`config.mk`:
```
export PLATFORM = ihp-sg13g2
export DESIGN_NAME = tlu_trigger_emulator_flat
export DESIGN_NICKNAME = d
export VERILOG_FILES = /design/src/rtl/tlu_trigger_emulator_if.sv /design/src/rtl/tlu_trigger_emulator.sv /design/src/flat_wrapper.sv
export SDC_FILE = /design/constraint.sdc
export NUM_CORES = 1
export LEC_CHECK = 0
export BUFFER_PORTS_ARGS = -buffer_cell sg13g2_buf_2
export CAP_MARGIN = 20
export CORE_UTILIZATION = 58
export DETAILED_ROUTE_END_ITERATION = 10
export GPL_TIMING_DRIVEN = 0
export PLACE_DENSITY = 0.83
export SLEW_MARGIN = 20
export SYNTH_ARGS = -nofsm -noshare
export SYNTH_HDL_FRONTEND = slang
export SYNTH_SLANG_ARGS = --single-unit
```
`constraint.sdc`:
```
create_clock -name BUS_CLK -period 1.53 [get_ports BUS_CLK]
set_input_delay 0.306 -clock BUS_CLK [delete_from_list [all_inputs] [get_ports BUS_CLK]]
set_output_delay 0.306 -clock BUS_CLK [all_outputs]
set_load 0.02 [all_outputs]
```
`src/rtl/tlu_trigger_emulator_if.sv`:
```
// RJ45 link between the TLU emulator (master) and the TLU controller (slave).
interface tlu_trigger_emulator_if;
  logic TLU_TRIGGER;
  logic TLU_RESET;
  logic TLU_BUSY;
  logic TLU_CLOCK;

  modport master (output TLU_TRIGGER, output TLU_RESET, input TLU_BUSY, input TLU_CLOCK);
  modport slave  (input TLU_TRIGGER, input TLU_RESET, output TLU_BUSY, output TLU_CLOCK);
endinterface

```
`src/rtl/tlu_trigger_emulator.sv`:
```
// EUDET TLU 0.1/0.2 emulator: periodic triggers, busy/clock handshake in three
// modes, serial trigger-number readout and TLU reset pulses.
module tlu_trigger_emulator #(
  parameter int TRIGGER_BITS = 15,
  parameter int PERIOD_WIDTH = 16
) (
  input  logic                    BUS_CLK,
  input  logic                    BUS_RST_N,
  input  logic                    ENABLE,
  input  logic [1:0]              MODE,
  input  logic [PERIOD_WIDTH-1:0] PERIOD,
  input  logic [3:0]              PULSE_LEN,
  input  logic                    RESET_CMD,
  input  logic                    ERROR_CLR,
  tlu_trigger_emulator_if.master  tlu,
  output logic [31:0]             TRIGGER_NUMBER,
  output logic                    ACTIVE,
  output logic                    TIMEOUT_ERROR
);

  localparam logic [4:0] IDX_MAX = 5'(TRIGGER_BITS);

  typedef enum logic [2:0] {
    S_IDLE, S_WAIT_PERIOD, S_TRIG, S_SHIFT, S_WAIT_RELEASE, S_DONE, S_RST_PULSE
  } state_e;

  state_e                  state_q, state_d;
  logic [PERIOD_WIDTH-1:0] cnt_q, cnt_d;
  logic [7:0]              tcnt_q, tcnt_d;
  logic [4:0]              idx_q, idx_d;
  logic [1:0]              rcnt_q, rcnt_d;
  logic                    trig_q, trig_d;
  logic                    rst_q, rst_d;
  logic [31:0]             trig_num_q, trig_num_d;
  logic                    pend_q, pend_d;
  logic                    err_q, err_d;
  logic [1:0]              busy_sync_q;
  logic [2:0]              clk_sync_q;

  logic       busy_s, clk_rise, rst_req, handshake, data_mode, timeout, start_rst;
  logic [3:0] plen;

  assign busy_s    = busy_sync_q[1];
  assign clk_rise  = clk_sync_q[1] & ~clk_sync_q[2];
  assign rst_req   = pend_q | RESET_CMD;
  assign handshake = |MODE;
  assign data_mode = MODE[1];
  assign plen      = (PULSE_LEN == 4'd0) ? 4'd1 : PULSE_LEN;

  always_ff @(posedge BUS_CLK or negedge BUS_RST_N) begin
    if (!BUS_RST_N) begin
      busy_sync_q <= '0;
      clk_sync_q  <= '0;
    end else begin
      busy_sync_q <= {busy_sync_q[0], tlu.TLU_BUSY};
      clk_sync_q  <= {clk_sync_q[1:0], tlu.TLU_CLOCK};
    end
  end

  always_comb begin
    state_d    = state_q;
    cnt_d      = cnt_q;
    tcnt_d     = tcnt_q;
    idx_d      = idx_q;
    rcnt_d     = rcnt_q;
    trig_d     = trig_q;
    rst_d      = rst_q;
    trig_num_d = trig_num_q;
    pend_d     = pend_q;
    err_d      = err_q;
    timeout    = 1'b0;
    start_rst  = 1'b0;
    if (ERROR_CLR) err_d = 1'b0;

    case (state_q)
      S_IDLE: begin
        if (rst_req)     start_rst = 1'b1;
        else if (ENABLE) begin
          cnt_d   = PERIOD;
          state_d = S_WAIT_PERIOD;
        end
      end
      S_WAIT_PERIOD: begin
        if (rst_req)              start_rst = 1'b1;
        else if (!ENABLE)         state_d = S_IDLE;
        else if (cnt_q == '0) begin
          trig_d  = 1'b1;
          tcnt_d  = '0;
          state_d = S_TRIG;
        end else                  cnt_d = cnt_q - 1'b1;
      end
      S_TRIG: begin
        pend_d = rst_req;
        if (!handshake) begin
          if (tcnt_q >= {4'd0, plen} - 8'd1) begin
            trig_d  = 1'b0;
            state_d = S_DONE;
          end else tcnt_d = tcnt_q + 8'd1;
        end else if (busy_s) begin
          trig_d  = 1'b0;
          idx_d   = '0;
          state_d = data_mode ? S_SHIFT : S_WAIT_RELEASE;
        end else if (tcnt_q == 8'hFF) begin
          // 256th cycle without busy: give up on this trigger
          timeout = 1'b1;
          trig_d  = 1'b0;
          state_d = S_DONE;
        end else tcnt_d = tcnt_q + 8'd1;
      end
      S_SHIFT: begin
        pend_d = rst_req;
        if (!busy_s) begin
          trig_d  = 1'b0;
          idx_d   = '0;
          state_d = S_DONE;
        end else if (clk_rise) begin
          if (idx_q < IDX_MAX) begin
            trig_d = trig_num_q[idx_q];
            idx_d  = idx_q + 5'd1;
          end else trig_d = 1'b0;
        end
      end
      S_WAIT_RELEASE: begin
        pend_d = rst_req;
        if (!busy_s) state_d = S_DONE;
      end
      S_DONE: begin
        pend_d     = rst_req;
        trig_num_d = trig_num_q + 32'd1;
        cnt_d      = PERIOD;
        state_d    = (ENABLE && !rst_req) ? S_WAIT_PERIOD : S_IDLE;
      end
      S_RST_PULSE: begin
        if (rcnt_q == 2'd3) begin
          rst_d   = 1'b0;
          pend_d  = 1'b0;
          state_d = S_IDLE;
        end else rcnt_d = rcnt_q + 2'd1;
      end
      default: state_d = S_IDLE;
    endcase

    if (start_rst) begin
      rst_d      = 1'b1;
      rcnt_d     = '0;
      trig_num_d = '0;
      state_d    = S_RST_PULSE;
    end
    if (timeout) err_d = 1'b1;
  end

  always_ff @(posedge BUS_CLK or negedge BUS_RST_N) begin
    if (!BUS_RST_N) begin
      state_q    <= S_IDLE;
      cnt_q      <= '0;
      tcnt_q     <= '0;
      idx_q      <= '0;
      rcnt_q     <= '0;
      trig_q     <= 1'b0;
      rst_q      <= 1'b0;
      trig_num_q <= '0;
      pend_q     <= 1'b0;
      err_q      <= 1'b0;
    end else begin
      state_q    <= state_d;
      cnt_q      <= cnt_d;
      tcnt_q     <= tcnt_d;
      idx_q      <= idx_d;
      rcnt_q     <= rcnt_d;
      trig_q     <= trig_d;
      rst_q      <= rst_d;
      trig_num_q <= trig_num_d;
      pend_q     <= pend_d;
      err_q      <= err_d;
    end
  end

  assign tlu.TLU_TRIGGER = trig_q;
  assign tlu.TLU_RESET   = rst_q;
  assign TRIGGER_NUMBER  = trig_num_q;
  assign ACTIVE          = (state_q != S_IDLE);
  assign TIMEOUT_ERROR   = err_q;

endmodule

```
`src/flat_wrapper.sv`:
```
// flat-port wrapper written by rule: the top's interface ports become plain ports
module tlu_trigger_emulator_flat 
#(
  parameter int TRIGGER_BITS = 15,
  parameter int PERIOD_WIDTH = 16
)
  (BUS_CLK, BUS_RST_N, ENABLE, MODE, PERIOD, PULSE_LEN, RESET_CMD, ERROR_CLR, TRIGGER_NUMBER, ACTIVE, TIMEOUT_ERROR, tlu_TLU_TRIGGER, tlu_TLU_RESET, tlu_TLU_BUSY, tlu_TLU_CLOCK);
  tlu_trigger_emulator_if tlu_i ();
  input  logic BUS_CLK;
  input  logic BUS_RST_N;
  input  logic ENABLE;
  input  logic [1:0] MODE;
  input  logic [PERIOD_WIDTH-1:0] PERIOD;
  input  logic [3:0] PULSE_LEN;
  input  logic RESET_CMD;
  input  logic ERROR_CLR;
  output logic [31:0] TRIGGER_NUMBER;
  output logic ACTIVE;
  output logic TIMEOUT_ERROR;
  output wire logic [$bits(tlu_i.TLU_TRIGGER)-1:0] tlu_TLU_TRIGGER;
  output wire logic [$bits(tlu_i.TLU_RESET)-1:0] tlu_TLU_RESET;
  input wire logic [$bits(tlu_i.TLU_BUSY)-1:0] tlu_TLU_BUSY;
  input wire logic [$bits(tlu_i.TLU_CLOCK)-1:0] tlu_TLU_CLOCK;
  assign tlu_TLU_TRIGGER = tlu_i.TLU_TRIGGER;
  assign tlu_TLU_RESET = tlu_i.TLU_RESET;
  assign tlu_i.TLU_BUSY = tlu_TLU_BUSY;
  assign tlu_i.TLU_CLOCK = tlu_TLU_CLOCK;
  tlu_trigger_emulator #(.TRIGGER_BITS(TRIGGER_BITS), .PERIOD_WIDTH(PERIOD_WIDTH)) u_core (.BUS_CLK(BUS_CLK), .BUS_RST_N(BUS_RST_N), .ENABLE(ENABLE), .MODE(MODE), .PERIOD(PERIOD), .PULSE_LEN(PULSE_LEN), .RESET_CMD(RESET_CMD), .ERROR_CLR(ERROR_CLR), .tlu(tlu_i), .TRIGGER_NUMBER(TRIGGER_NUMBER), .ACTIVE(ACTIVE), .TIMEOUT_ERROR(TIMEOUT_ERROR));
endmodule
```
==> results of run 1 <==
critical path: cells and delay by family (launching register included):
family,cells,cell delay [ps]
AOI/OAI and AO/OA,1,90
DFF,1,170
buffers and inverters,7,630
and+or+nand+nor,5,510
where the power goes:
part	internal [mW]	switching [mW]
clock network	0.798	0.530
registers	3.32	0.260
logic	1.02	1.35
stage by stage:
step           cell area [um2]  setup WS, ps  total power [mW]  cells  TNS [ps]
2_1_floorplan             7870          83.5              4.95    504         0
3_3_place_gp              8450         -73.0              5.41    568      -200
3_5_place_dp              8670          -325              5.61    599     -5130
4_1_cts                   9260        0.0978              7.00    634         0
5_1_grt                   9570         -75.1              7.64    650      -647
6_report                  9570          1.89              7.28    650         0
layout make-up:
type / instances / area, um2 / area share
clock buffers: 17 / 392 / 0.0409
repair buffers: 127 / 1140 / 0.120
multi-input cells: 368 / 3820 / 0.399
flip-flops and latches: 75 / 3690 / 0.385
plain buffers: 31 / 356 / 0.0371
inverters: 27 / 147 / 0.0153
clock inverters: 5 / 27.2 / 0.00284
cells in the final DEF (no fill, tap or decap), types with 2 or more instances in the layout:
cell type        synthesis  routed
sg13g2_a21o_1            4       4
sg13g2_a21oi_1          39      39
sg13g2_a221oi_1          4       4
sg13g2_a22oi_1          14      14
sg13g2_and2_1           12      12
sg13g2_and3_1            3       3
sg13g2_and4_1            7       6
sg13g2_buf_1            22      69
sg13g2_buf_16            0       2
sg13g2_buf_2             6      75
sg13g2_buf_4             3       7
sg13g2_buf_8             3      22
sg13g2_dfrbpq_1         75      67
sg13g2_dfrbpq_2          0       8
sg13g2_inv_1            27      32
sg13g2_mux2_1            5       5
sg13g2_mux4_1            3       3
sg13g2_nand2_1          28      26
sg13g2_nand2_2           0       2
sg13g2_nand2b_1         12      11
sg13g2_nand3_1          29      29
sg13g2_nand3b_1          7       7
sg13g2_nand4_1          16      16
sg13g2_nor2_1           57      53
sg13g2_nor2_2            1       5
sg13g2_nor2b_1           9       8
sg13g2_nor3_1           10       8
sg13g2_nor3_2            1       3
sg13g2_nor4_1           13       8
sg13g2_nor4_2            3       8
sg13g2_o21ai_1          55      55
sg13g2_or2_1             4       4
sg13g2_or3_1             3       3
sg13g2_or4_1             2       2
sg13g2_xnor2_1           8       8
sg13g2_xor2_1           17      17
worst max path at each step:
stage | cells after the start | from | endpoint
global route | 13 | u_core.state_q[2]$_DFFE_PN0P_ | u_core.tcnt_q[6]$_DFFE_PN0P_
finish | 13 | u_core.state_q[2]$_DFFE_PN0P_ | u_core.tcnt_q[6]$_DFFE_PN0P_
floorplan | 7 | u_core.TRIGGER_NUMBER[6]$_DFFE_PN0P_ | u_core.TRIGGER_NUMBER[29]$_DFFE_PN0P_
CTS | 9 | u_core.cnt_q[1]$_DFFE_PN0P_ | u_core.cnt_q[13]$_DFFE_PN0P_
detailed placement | 10 | RESET_CMD | u_core.tcnt_q[2]$_DFFE_PN0P_
global placement | 9 | RESET_CMD | u_core.tcnt_q[2]$_DFFE_PN0P_
per-layer routing:
metal   wire [um]  vias up  share of wire
Metal2       8530     2006           0.51
Metal1          -     2133              -
Metal4       1200        3          0.071
Metal3       7130      235           0.42
Metal5          6        -        0.00036
kinds of logic after synthesis:
| family | synth area share |
|---|---|
| AOI/OAI and AO/OA | 0.143 |
| xor gates and xnor gates | 0.0461 |
| buffers and inverters | 0.0604 |
| DFF | 0.467 |
| muxes | 0.0261 |
| and+or+nand+nor | 0.257 |
timing repair:
action / in CTS / in global routing
setup buffers: 14 / 19
resized for setup: 13 / 34
endpoints found under the setup margin: 37 / 52
pin swaps: 13 / 19
state kept, by name, summed over array words and instances, names as in the netlist:
name,cells
u_core.rcnt_q,2
u_core.tcnt_q,8
u_core.clk_sync_q,3
u_core.idx_q,5
u_core.state_q,3
u_core.pend_q,1
u_core.busy_sync_q,2
u_core.tlu.TLU_TRIGGER,1
u_core.TRIGGER_NUMBER,32
u_core.tlu.TLU_RESET,1
u_core.TIMEOUT_ERROR,1
u_core.cnt_q,16
==> flow_summary.rst, run 1 <==
.. list-table::
   :header-rows: 1

   * - Metric
     - Value
   * - Clock-pin slew on the worst setup and hold paths
     - 30 ps
   * - Largest net degree at the start of global routing
     - 17
   * - Most heavily used metal layer in global routing
     - Metal2
   * - Worst Hold Path Cells
     - 1
   * - Startpoint of the worst register-to-register path
     - u_core.state_q[2]$_DFFE_PN0P_
   * - Cell leakage power
     - 290 nW
   * - CTS Hold Buffers Added
     - 0
   * - Global routing usage on Metal4
     - 0.00296
   * - Post-layout utilization of the core
     - 0.727
   * - Violated checks
     - max-fanout violations
   * - Count of filler cells inserted in the layout
     - between 500 and 600
   * - GRT Util Overall
     - 0.0959
   * - Final Max Slew Viols
     - 0
   * - Metal2 track demand over resource in global routing
     - 0.255
   * - Category of the critical setup timing path
     - reg2reg
   * - Startpoint types
     - flop
   * - PortBufs
     - 64
   * - Slack of the worst reg-to-reg path
     - 2 ps
   * - Master cell of the clock root buffer
     - sg13g2_buf_4
   * - Clock tree from TritonCTS
     - done
   * - Grt total ovfl
     - 0
   * - Yosys warning count
     - 1
   * - Clock skew after layout
     - about 6.4 ps
   * - Share of cells above drive strength 1
     - 0.211
   * - Antenna cells
     - 0
   * - Peak supply drop
     - about 0.013 V
   * - Final number of setup-violating endpoints
     - 0
   * - Detailed Routing Iterations Pass 1
     - 4
   * - Endpoint of the worst hold-timing path
     - u_core.clk_sync_q[0]$_DFF_PN0_
   * - Post-Synthesis Cells
     - approximately 500
   * - Max-cap violations
     - 0
   * - Number of endpoints with negative hold slack in the final report
     - 0
   * - Area growth from synthesis to layout
     - 21.7%
   * - Metal3 capacity usage during global routing
     - 0.140
   * - Fraction of the yosys area taken by sequential cells
     - 0.467
   * - Final Wtd Congestion
     - 0.498
   * - Clock latency reported for the late side of the worst-skew pair
     - 340 ps
   * - Main flop type after synthesis
     - sg13g2_dfrbpq_1
   * - Worst setup EP type
     - flop
   * - Post-route antenna net violation count
     - 0
   * - Number of tap cells added at floorplan
     - 0
   * - Largest cells by area after synthesis
     - sg13g2_dfrbpq_1 (47%), sg13g2_o21ai_1 (6.3%), sg13g2_nor2_1 (5.3%)
   * - Post-synthesis cell type count
     - 35
   * - Data required time of the critical path
     - roughly 1700 ps
   * - Worst r2r path cells
     - 13
   * - H-Tree Depth
     - 4
   * - Max-fanout violation count
     - 1
   * - Power density cells
     - approximately 760 nW/um2
   * - Maximum cell stage delay along the critical path
     - about 170 ps
   * - Die X-Extent
     - 151 um
   * - Drt first-iter violations
     - between 400 and 500
   * - Number of I/O pins
     - 65
   * - Routed wire length
     - approximately 17,000 um
   * - Net count after synthesis
     - around 530
   * - Vias per Instance
     - 6.73
   * - Most common library cells after synthesis
     - sg13g2_dfrbpq_1 (75), sg13g2_nor2_1 (57), sg13g2_o21ai_1 (55)
   * - Die Area
     - about 23,000 um2
   * - Synth Register Bits
     - 75
   * - Slowest stage cell, crit path
     - sg13g2_dfrbpq_1
   * - Largest area contributor in the synthesized netlist
     - sg13g2_dfrbpq_1
   * - DP HPWL
     - about 12,000 um
   * - Result of the run
     - complete, but fails checks
   * - Cell breakdown of the critical path
     - buf_2, nand2b_2, nor2_2, buf_8, nand4_1, buf_1, buf_1, buf_1, buf_1, nand3_1, nor3_2, buf_2, o21ai_1
   * - Dominant cell by count in the synthesized netlist
     - sg13g2_dfrbpq_1
   * - Worst hold path class
     - in2reg
   * - Final critical-path share of the clock period
     - 0.999
   * - Avg Inst Size Synth
     - approximately 16 um2
   * - Unrepaired setup endpoints after global routing
     - true
   * - Mapped Area
     - 7870 um2
   * - Largest buffer count on any clock path
     - 2
   * - Starting density of the core
     - 0.597
   * - Overall via count from detail_route
     - between 4,000 and 5,000
   * - Maximum clock frequency
     - between 600 and 700 MHz
   * - Floorplan core area
     - between 10,000 and 15,000 um2
   * - Transition at the pin with the smallest max-transition slack
     - roughly 280 ps
   * - Drt wl/cell
     - approximately 26 um
   * - Wire length of the first global-routing pass
     - 25,900 um
   * - DRC
     - 0
   * - Height of the die
     - 151 um
   * - Terminus of the critical flop-to-flop path
     - u_core.tcnt_q[6]$_DFFE_PN0P_
   * - Via count of the first global-routing pass
     - between 4,000 and 5,000
   * - Startpoint of the lowest-slack hold path
     - tlu_TLU_CLOCK
   * - Arrival time at the worst endpoint
     - approximately 1700 ps
   * - Final critical-path required period
     - between 1500 and 2000 ps
   * - Number of buffers inserted during clock tree synthesis
     - 17
   * - Std-Cell Rows
     - 30
   * - Worst hold slack after final layout
     - between 50 and 60 ps
   * - Critical Path Most Common Cell
     - sg13g2_buf_1
   * - Number of antenna violations at the first check in global routing
     - 0
   * - Slew Limit Headroom
     - 0.887
   * - CTS sink cnt
     - between 70 and 80
   * - Number of nets in the final layout
     - ~680
   * - Synth top area share
     - 0.467
   * - Crit Path Max Fanout
     - 8
Note: power is estimated with default switching activity, not from simulation.
==> run 2, diff against run 1 <==
--- a/config.mk
+++ b/config.mk
@@ -5,12 +5,13 @@
 export SDC_FILE = /design/constraint.sdc
 export NUM_CORES = 1
 export LEC_CHECK = 0
+export ABC_AREA = 0
 export BUFFER_PORTS_ARGS = -buffer_cell sg13g2_buf_2
 export CAP_MARGIN = 20
-export CORE_UTILIZATION = 58
+export CORE_UTILIZATION = 52
 export DETAILED_ROUTE_END_ITERATION = 10
 export GPL_TIMING_DRIVEN = 0
-export PLACE_DENSITY = 0.83
+export PLACE_DENSITY = 0.79
 export SLEW_MARGIN = 20
 export SYNTH_ARGS = -nofsm -noshare
 export SYNTH_HDL_FRONTEND = slang
==> constraint.sdc (replaced) <==
create_clock -name BUS_CLK -period 1.3 [get_ports BUS_CLK]
set_input_delay 0.26 -clock BUS_CLK [delete_from_list [all_inputs] [get_ports BUS_CLK]]
set_output_delay 0.26 -clock BUS_CLK [all_outputs]
set_load 0.01 [all_outputs]
==> run 2 against run 1 <==
  * The run ends with max-fanout violations, negative setup slack unresolved
  * Largest cell class unchanged
  * Combinational power is 42% higher
  * Highest routed layer unchanged
  * Setup slack worse by 200 ps
  * Maximum frequency is 1.7% higher
  * Die area is 8.8% higher
  * Global-route usage is 0.37 points higher
  * Non-clock buffer count is 64 higher
  * Sequential share of layout area is 3.4 points lower
  * Largest power group unchanged
  * Register-to-register slack worse by 200 ps
  * Critical endpoint is now u_core.TRIGGER_NUMBER[23]$_DFFE_PN0P_
==> flow_summary.rst, run 2 (synthesis gave the netlist of run 1 again) <==
.. list-table::
   :header-rows: 1

   * - Metric
     - Value
   * - Result of the run
     - complete, but fails checks
   * - Violated checks
     - max-fanout violations, negative setup slack
   * - Startpoint of the lowest-slack hold path
     - ERROR_CLR
   * - Worst hold path class
     - in2reg
   * - GRT Util Overall
     - 0.0995 (+0.00368)
   * - PortBufs
     - 64 (unchanged)
   * - Number of endpoints with negative hold slack in the final report
     - 0 (unchanged)
   * - Final critical-path required period
     - 1500 ps (-26.2 ps)
   * - Category of the critical setup timing path
     - reg2reg
   * - Cell leakage power
     - 347 nW (+20%)
   * - Cell count after placement
     - 598 (-0.17%)
   * - Share of total power in the clock network
     - 0.183 (about the same)
   * - Die X-Extent
     - 158 um (+4.3%)
   * - Height of the die
     - 158 um (+4.3%)
   * - Share of cells above drive strength 1
     - 0.265 (+0.0544)
   * - Max-fanout violation count
     - 1 (unchanged)
   * - Combinational power share
     - 0.361 (+0.036)
   * - Detailed Routing Iterations Pass 1
     - 4 (unchanged)
   * - Placement-stage worst setup slack
     - -462 ps (-138 ps)
   * - Clock latency reported for the late side of the worst-skew pair
     - 340 ps (about the same)
   * - Maximum clock frequency
     - 666 MHz (+1.7%)
   * - Drt first-iter violations
     - 356 (-15%)
   * - Number of buffers inserted during clock tree synthesis
     - 17 (unchanged)
   * - Final total negative setup slack
     - -3770 ps (-3770 ps)
   * - DP HPWL
     - 11,800 um (-1.0%)
   * - Area growth from synthesis to layout
     - 34.3%
   * - Grt total ovfl
     - 0 (unchanged)
   * - Leading cell types in the layout, fill and taps excluded
     - sg13g2_buf_1 (121), sg13g2_buf_2 (81), sg13g2_o21ai_1 (55)
   * - Data required time of the critical path
     - 1510 ps (-220 ps)
   * - Psw
     - 2.75 mW (+28%)
   * - Switching power as a share of total power
     - 0.295 (+0.000458)
   * - Startpoint of the worst register-to-register path
     - u_core.TRIGGER_NUMBER[9]$_DFFE_PN0P_
   * - Critical Path Source
     - u_core.TRIGGER_NUMBER[9]$_DFFE_PN0P_
   * - Crit Path Max Fanout
     - 5 (-3)
   * - H-Tree Depth
     - 4 (unchanged)
   * - Wire length of the first global-routing pass
     - 28,500 um (+9.8%)
   * - Via count of the first global-routing pass
     - 4,369 (+7.5%)
   * - Final cell count without fillers
     - 724 (+11%)
   * - Unrepaired setup endpoints after global routing
     - true
   * - Worst setup EP type
     - flop
   * - Final number of setup-violating endpoints
     - 44 (+44)
   * - Final Wtd Congestion
     - 0.474 (-4.9%)
   * - Largest buffer count on any clock path
     - 2 (unchanged)
   * - Largest net degree at the start of global routing
     - 17 (unchanged)
   * - Count of filler cells inserted in the layout
     - 653 (+12%)
   * - Floorplan core area
     - 14,800 um2 (+12%)
   * - Slew Limit Headroom
     - 0.889 (+0.00194)
   * - Final worst setup slack
     - -202 ps (-204 ps)
   * - Number of antenna violations at the first check in global routing
     - 0 (unchanged)
   * - Post-Layout Inst Area
     - 10,600 um2 (+10%)
   * - Clock tree from TritonCTS
     - done
   * - Clock skew after layout
     - 10.5 ps (+4.10 ps)
   * - Clock-pin slew on the worst setup and hold paths
     - 40 ps (about the same)
   * - Peak supply drop
     - 0.0122 V (-4.0%)
   * - Metal3 capacity usage during global routing
     - 0.137 (-0.00254)
   * - Master cell of the clock root buffer
     - sg13g2_buf_4
   * - Final critical-path share of the clock period
     - 1.16 (+0.157)
   * - Std-Cell Rows
     - 32 (+6.7%)
   * - Max-cap violations
     - 0 (unchanged)
   * - Number of tap cells added at floorplan
     - 0 (unchanged)
   * - Number of I/O pins
     - 65 (unchanged)
   * - Die Area
     - 25,000 um2 (+8.8%)
   * - Antenna cells
     - 0 (unchanged)
   * - Share of total power in sequential cells
     - 0.455 (-0.037)
   * - Cell internal pwr
     - 6.58 mW (+28%)
   * - Startpoint types
     - flop
   * - Routed wire length
     - 19,300 um (+14%)
   * - Most common cell after layout, fill and taps aside
     - sg13g2_buf_1
   * - Starting density of the core
     - 0.531 (-0.0659)
   * - Vias per Instance
     - 6.60 (-2.1%)
   * - Overall via count from detail_route
     - 4,775 (+9.1%)
   * - Drt wl/cell
     - 26.6 um (+2.6%)
   * - Number of nets in the final layout
     - 740 (+9.5%)
   * - Most heavily used metal layer in global routing
     - Metal2
   * - CTS sink cnt
     - 75 (unchanged)
   * - DRC
     - 0 (unchanged)
   * - Total power
     - 9.34 mW (+28%)
   * - Transition at the pin with the smallest max-transition slack
     - 278 ps (-4.86 ps)
   * - Post-route antenna net violation count
     - 0 (unchanged)
   * - Arrival time at the worst endpoint
     - 1710 ps (-20 ps)
   * - Global routing usage on Metal4
     - 0.00349 (+0.000537)
   * - Power density cells
     - 884 nW/um2 (+16%)
   * - Metal2 track demand over resource in global routing
     - 0.273 (+0.0180)
   * - Max FFs per register
     - 32 (unchanged)
   * - Final Max Slew Viols
     - 0 (unchanged)
   * - Total cell area at the placement stage
     - 8730 um2 (+0.67%)
[run 2: metal layers]
layer   vias to the layer above  wire length (um)  part of all wire
Metal1                     2265                 -                 -
Metal2                     2222             10200              0.53
Metal3                      282              7490              0.39
Metal4                        6              1620             0.084
Metal5                        -                12           0.00062
[run 2: per-stage QoR]
step	utilization	hold slack [ps]
after floorplan	-	184
after global placement	0.575	186
after detailed placement	0.590	192
after CTS	0.687	0.259
after global routing	0.713	71.4
final	0.713	113
[run 2: critical path, stage by stage (launching register included)]
cell	delay, ps
sg13g2_dfrbpq_2	220
sg13g2_nand3_1	170
sg13g2_or4_1	230
sg13g2_buf_8	90
sg13g2_buf_4	80
sg13g2_buf_8	70
sg13g2_nor3_2	140
sg13g2_and2_1	140
sg13g2_nand4_1	130
sg13g2_a22oi_1	110
[run 2: cell type report]
class                           count  area [um2]  share of cell area
Clock buffer                       27         464              0.0440
Inverter                           27         151              0.0143
Sequential cell                    75        3710               0.352
Timing Repair Buffer              194        1900               0.180
Multi-Input combinational cell    368        3920               0.371
Clock inverter                      5        27.2             0.00258
Buffer                             28         392              0.0371
[run 2: path summary, 6_finish.rpt]
check / cells after the start / endpoint / slack [ps]
worst min register to register: 0 / u_core.busy_sync_q[1]$_DFF_PN0_ / 200
worst max-delay path: 9 / u_core.TRIGGER_NUMBER[23]$_DFFE_PN0P_ / -200
worst max register to register: 9 / u_core.TRIGGER_NUMBER[23]$_DFFE_PN0P_ / -200
max in group asynchronous: 4 / u_core.state_q[1]$_DFFE_PN0P_ / 540
worst min-delay path: 3 / u_core.TIMEOUT_ERROR$_DFFE_PN0P_ / 110
min in group asynchronous: 2 / u_core.cnt_q[2]$_DFFE_PN0P_ / 280
[run 2: what timing repair did]
item,CTS,global route
hold endpoints to repair,0,2
hold buffers,0,2
setup endpoints to repair,57,55
setup buffers,83,24
pin swaps,47,57
resized for setup,67,43
[run 2: power groups by stage]
stage	logic [mW]	registers, mW	clock network, mW
after floorplan	1.71	4.15	0
after global placement	2.21	4.18	0
after detailed placement	2.39	4.20	0
after CTS	2.87	4.22	1.73
after global routing	3.67	4.30	1.83
final	3.37	4.25	1.71
==> run 3, diff against run 2 <==
--- a/config.mk
+++ b/config.mk
@@ -8,10 +8,10 @@
 export ABC_AREA = 0
 export BUFFER_PORTS_ARGS = -buffer_cell sg13g2_buf_2
 export CAP_MARGIN = 20
-export CORE_UTILIZATION = 52
+export CORE_UTILIZATION = 45
 export DETAILED_ROUTE_END_ITERATION = 10
 export GPL_TIMING_DRIVEN = 0
-export PLACE_DENSITY = 0.79
+export PLACE_DENSITY = 0.69
 export SLEW_MARGIN = 20
 export SYNTH_ARGS = -nofsm -noshare
 export SYNTH_HDL_FRONTEND = slang
==> run 3 against run 2 <==
  * The run still ends with max-fanout violations, negative setup slack unresolved
  * Maximum frequency increased by 2.5%
  * Clock skew shrank 4.4 ps
  * Clock power hardly changed
  * Die area increased by 12%
  * Setup slack better by 36 ps
  * Clock-buffer cell count is the same
  * Largest cell class unchanged
  * Highest routed layer unchanged
==> flow_summary.rst, run 3 (synthesis gave the netlist of run 1 again) <==
.. list-table::
   :header-rows: 1

   * - Metric
     - Value
   * - Final critical-path share of the clock period
     - 1.13 (-0.0280)
   * - Std-Cell Rows
     - 34 (+6.3%)
   * - Wire length of the first global-routing pass
     - 28,400 um (about the same)
   * - Via count of the first global-routing pass
     - 4,379 (+0.23%)
   * - Arrival time at the worst endpoint
     - 1670 ps (-40 ps)
   * - Share of cells above drive strength 1
     - 0.264 (-0.00138)
   * - Number of antenna violations at the first check in global routing
     - 0 (unchanged)
   * - Power density cells
     - 874 nW/um2 (-1.1%)
   * - Grt total ovfl
     - 0 (unchanged)
   * - Result of the run
     - complete, but fails checks
   * - Die X-Extent
     - 167 um (+5.8%)
   * - Clock latency reported for the late side of the worst-skew pair
     - 340 ps (about the same)
   * - Number of buffers inserted during clock tree synthesis
     - 17 (unchanged)
   * - Starting density of the core
     - 0.465 (-0.0659)
   * - Slew Limit Headroom
     - 0.900 (+0.0104)
   * - Vias per Instance
     - 6.35 (-3.7%)
   * - DRC
     - 0 (unchanged)
   * - Clock tree from TritonCTS
     - done
   * - Number of endpoints with negative hold slack in the final report
     - 0 (unchanged)
   * - Post-route antenna net violation count
     - 0 (unchanged)
   * - Final total negative setup slack
     - -2620 ps (+1160 ps)
   * - Die Area
     - 28,000 um2 (+12%)
   * - Floorplan core area
     - 16,900 um2 (+14%)
   * - Combinational power share
     - 0.349 (-0.012)
   * - Max-cap violations
     - 0 (unchanged)
   * - Clock-pin slew on the worst setup and hold paths
     - 40 ps (about the same)
   * - Maximum cell stage delay along the critical path
     - 200 ps (-30 ps)
   * - Most common cell after layout, fill and taps aside
     - sg13g2_buf_1
   * - Psw
     - 2.67 mW (-3.1%)
   * - Peak supply drop
     - 0.0149 V (+23%)
   * - Share of total power in sequential cells
     - 0.465 (+0.010)
   * - Worst hold path class
     - in2reg
   * - Violated checks
     - max-fanout violations, negative setup slack
   * - Largest buffer count on any clock path
     - 2 (unchanged)
   * - Largest net degree at the start of global routing
     - 17 (unchanged)
   * - Data required time of the critical path
     - 1500 ps (about the same)
   * - Max FFs per register
     - 32 (unchanged)
   * - Unrepaired setup endpoints after global routing
     - true
   * - Drt wl/cell
     - 25.4 um (-4.8%)
   * - PortBufs
     - 64 (unchanged)
   * - Share of total power in the clock network
     - 0.186 (+0.003)
   * - Total cell area at the placement stage
     - 8740 um2 (about the same)
   * - CTS sink cnt
     - 75 (unchanged)
   * - Final Wtd Congestion
     - 0.493 (+4.1%)
   * - Detailed Routing Iterations Pass 1
     - 5 (+1)
   * - Final critical-path required period
     - 1470 ps (-36.4 ps)
   * - H-Tree Depth
     - 4 (unchanged)
   * - GRT Util Overall
     - 0.0878 (-0.0117)
   * - Post-Layout Inst Area
     - 10,500 um2 (-0.82%)
   * - Cell leakage power
     - 475 nW (+37%)
   * - Maximum clock frequency
     - 682 MHz (+2.5%)
   * - Final number of setup-violating endpoints
     - 36 (-18%)
   * - Number of nets in the final layout
     - 740 (unchanged)
   * - Height of the die
     - 167 um (+5.8%)
   * - Count of filler cells inserted in the layout
     - 864 (+32%)
   * - Routed wire length
     - 18,400 um (-4.8%)
   * - Number of I/O pins
     - 65 (unchanged)
   * - Clock skew after layout
     - 6.09 ps (-4.36 ps)
   * - Leading cell types in the layout, fill and taps excluded
     - sg13g2_buf_1 (119), sg13g2_buf_2 (84), sg13g2_o21ai_1 (55)
   * - Cell breakdown of the critical path
     - nor4_2, nand4_1, buf_4, nor4_2, a21o_1, buf_8, buf_16, buf_16, o21ai_1, o21ai_1
   * - Startpoint types
     - flop
   * - Number of tap cells added at floorplan
     - 0 (unchanged)
   * - Overall via count from detail_route
     - 4,597 (-3.7%)
   * - Worst hold slack after final layout
     - 118 ps (+5.01 ps)
   * - Slowest stage cell, crit path
     - sg13g2_dfrbpq_2
   * - Final worst setup slack
     - -165 ps (+36.4 ps)
   * - Master cell of the clock root buffer
     - sg13g2_buf_4
   * - Transition at the pin with the smallest max-transition slack
     - 252 ps (-26.1 ps)
   * - Category of the critical setup timing path
     - reg2reg
   * - Max-fanout violation count
     - 1 (unchanged)
   * - Final Max Slew Viols
     - 0 (unchanged)
   * - Total power
     - 9.16 mW (-1.9%)
   * - Drt first-iter violations
     - 344 (-3.4%)
   * - Crit Path Max Fanout
     - 8 (+3)
   * - Antenna cells
     - 0 (unchanged)
   * - Worst setup EP type
     - flop
   * - Cell internal pwr
     - 6.49 mW (-1.4%)
   * - Switching power as a share of total power
     - 0.291 (-0.00354)
   * - Area growth from synthesis to layout
     - 33.2%
   * - DP HPWL
     - 12,200 um (+3.0%)
-- run 3: cell count changes in the layout (fill, tap and decap cells not counted), moves of 2 or more --
cell | before | now
sg13g2_nor2_2 | 10 | 7
sg13g2_buf_16 | 6 | 3
sg13g2_a21oi_1 | 33 | 35
sg13g2_inv_2 | 2 | 0
sg13g2_nor2_1 | 48 | 51
sg13g2_a21oi_2 | 7 | 5
sg13g2_inv_1 | 30 | 32
sg13g2_buf_1 | 121 | 119
sg13g2_buf_8 | 30 | 33
sg13g2_buf_2 | 81 | 84
-- run 3: area by class of cell --
cell class | instances | area [um2] | share of cell area
sequential | 75 | 3720 | 0.355
buffer | 27 | 345 | 0.0329
timing repair buffer | 195 | 1880 | 0.179
multi-input combinational | 368 | 3900 | 0.372
inverter | 27 | 147 | 0.0140
clock buffer | 27 | 464 | 0.0443
clock inverter | 5 | 27.2 | 0.00260
-- run 3: worst paths after layout --
kind                                                   endpoint  cells past startpoint                            start  slack, ps
max                                u_core.cnt_q[12]$_DFFE_PN0P_                     10      u_core.cnt_q[6]$_DFFE_PN0P_       -170
min                                u_core.cnt_q[15]$_DFFE_PN0P_                      3                       PERIOD[15]        120
max reg2reg                        u_core.cnt_q[12]$_DFFE_PN0P_                     10      u_core.cnt_q[6]$_DFFE_PN0P_       -170
min reg2reg                     u_core.busy_sync_q[1]$_DFF_PN0_                      0  u_core.busy_sync_q[0]$_DFF_PN0_        190
max in group asynchronous        u_core.clk_sync_q[2]$_DFF_PN0_                      4                        BUS_RST_N        540
min in group asynchronous  u_core.TRIGGER_NUMBER[8]$_DFFE_PN0P_                      3                        BUS_RST_N        460
-- run 3: routing by layer --
layer | track usage | wire length (um) | vias up
Metal4 | 0.00147 | 1020 | 4
Metal2 | 0.236 | 9840 | 2132
Metal5 | 0 | 21 | -
Metal1 | - | - | 2267
Metal3 | 0.127 | 7480 | 194
-- run 3: timing repair --
item                                    in CTS  in global routing
hold buffers                                 1                  1
endpoints found under the setup margin      58                 63
setup buffers                               82                 28
pin swaps                                   45                 49
endpoints found under the hold margin        1                  1
gates resized for setup                     63                 40
-- run 3: metrics by stage --
| stage | std cells | setup slack [ps] | util |
|---|---|---|---|
| global placement | 568 | -254 | 0.504 |
| detailed placement | 599 | -519 | 0.517 |
| finish | 724 | -165 | 0.620 |
| CTS | 706 | -120 | 0.600 |
| global route | 724 | -291 | 0.620 |
| floorplan | 504 | -70.3 | - |
-- run 3: worst max-delay path, delay by kind of cell, from the launching register on --
kind                   cells  cell delay, ps
AO/OA/AOI/OAI              3             310
buffers and inverters      4             340
flip-flops                 1             200
AND/OR/NAND/NOR            3             480
-- run 3: power groups by stage --
stage / Sequential (mW) / Combinational, mW / Clock (mW)
final: 4.25 / 3.20 / 1.70
after CTS: 4.23 / 2.91 / 1.73
after detailed placement: 4.20 / 2.43 / 0
after global placement: 4.19 / 2.24 / 0
after floorplan: 4.15 / 1.71 / 0
after global routing: 4.30 / 3.49 / 1.83
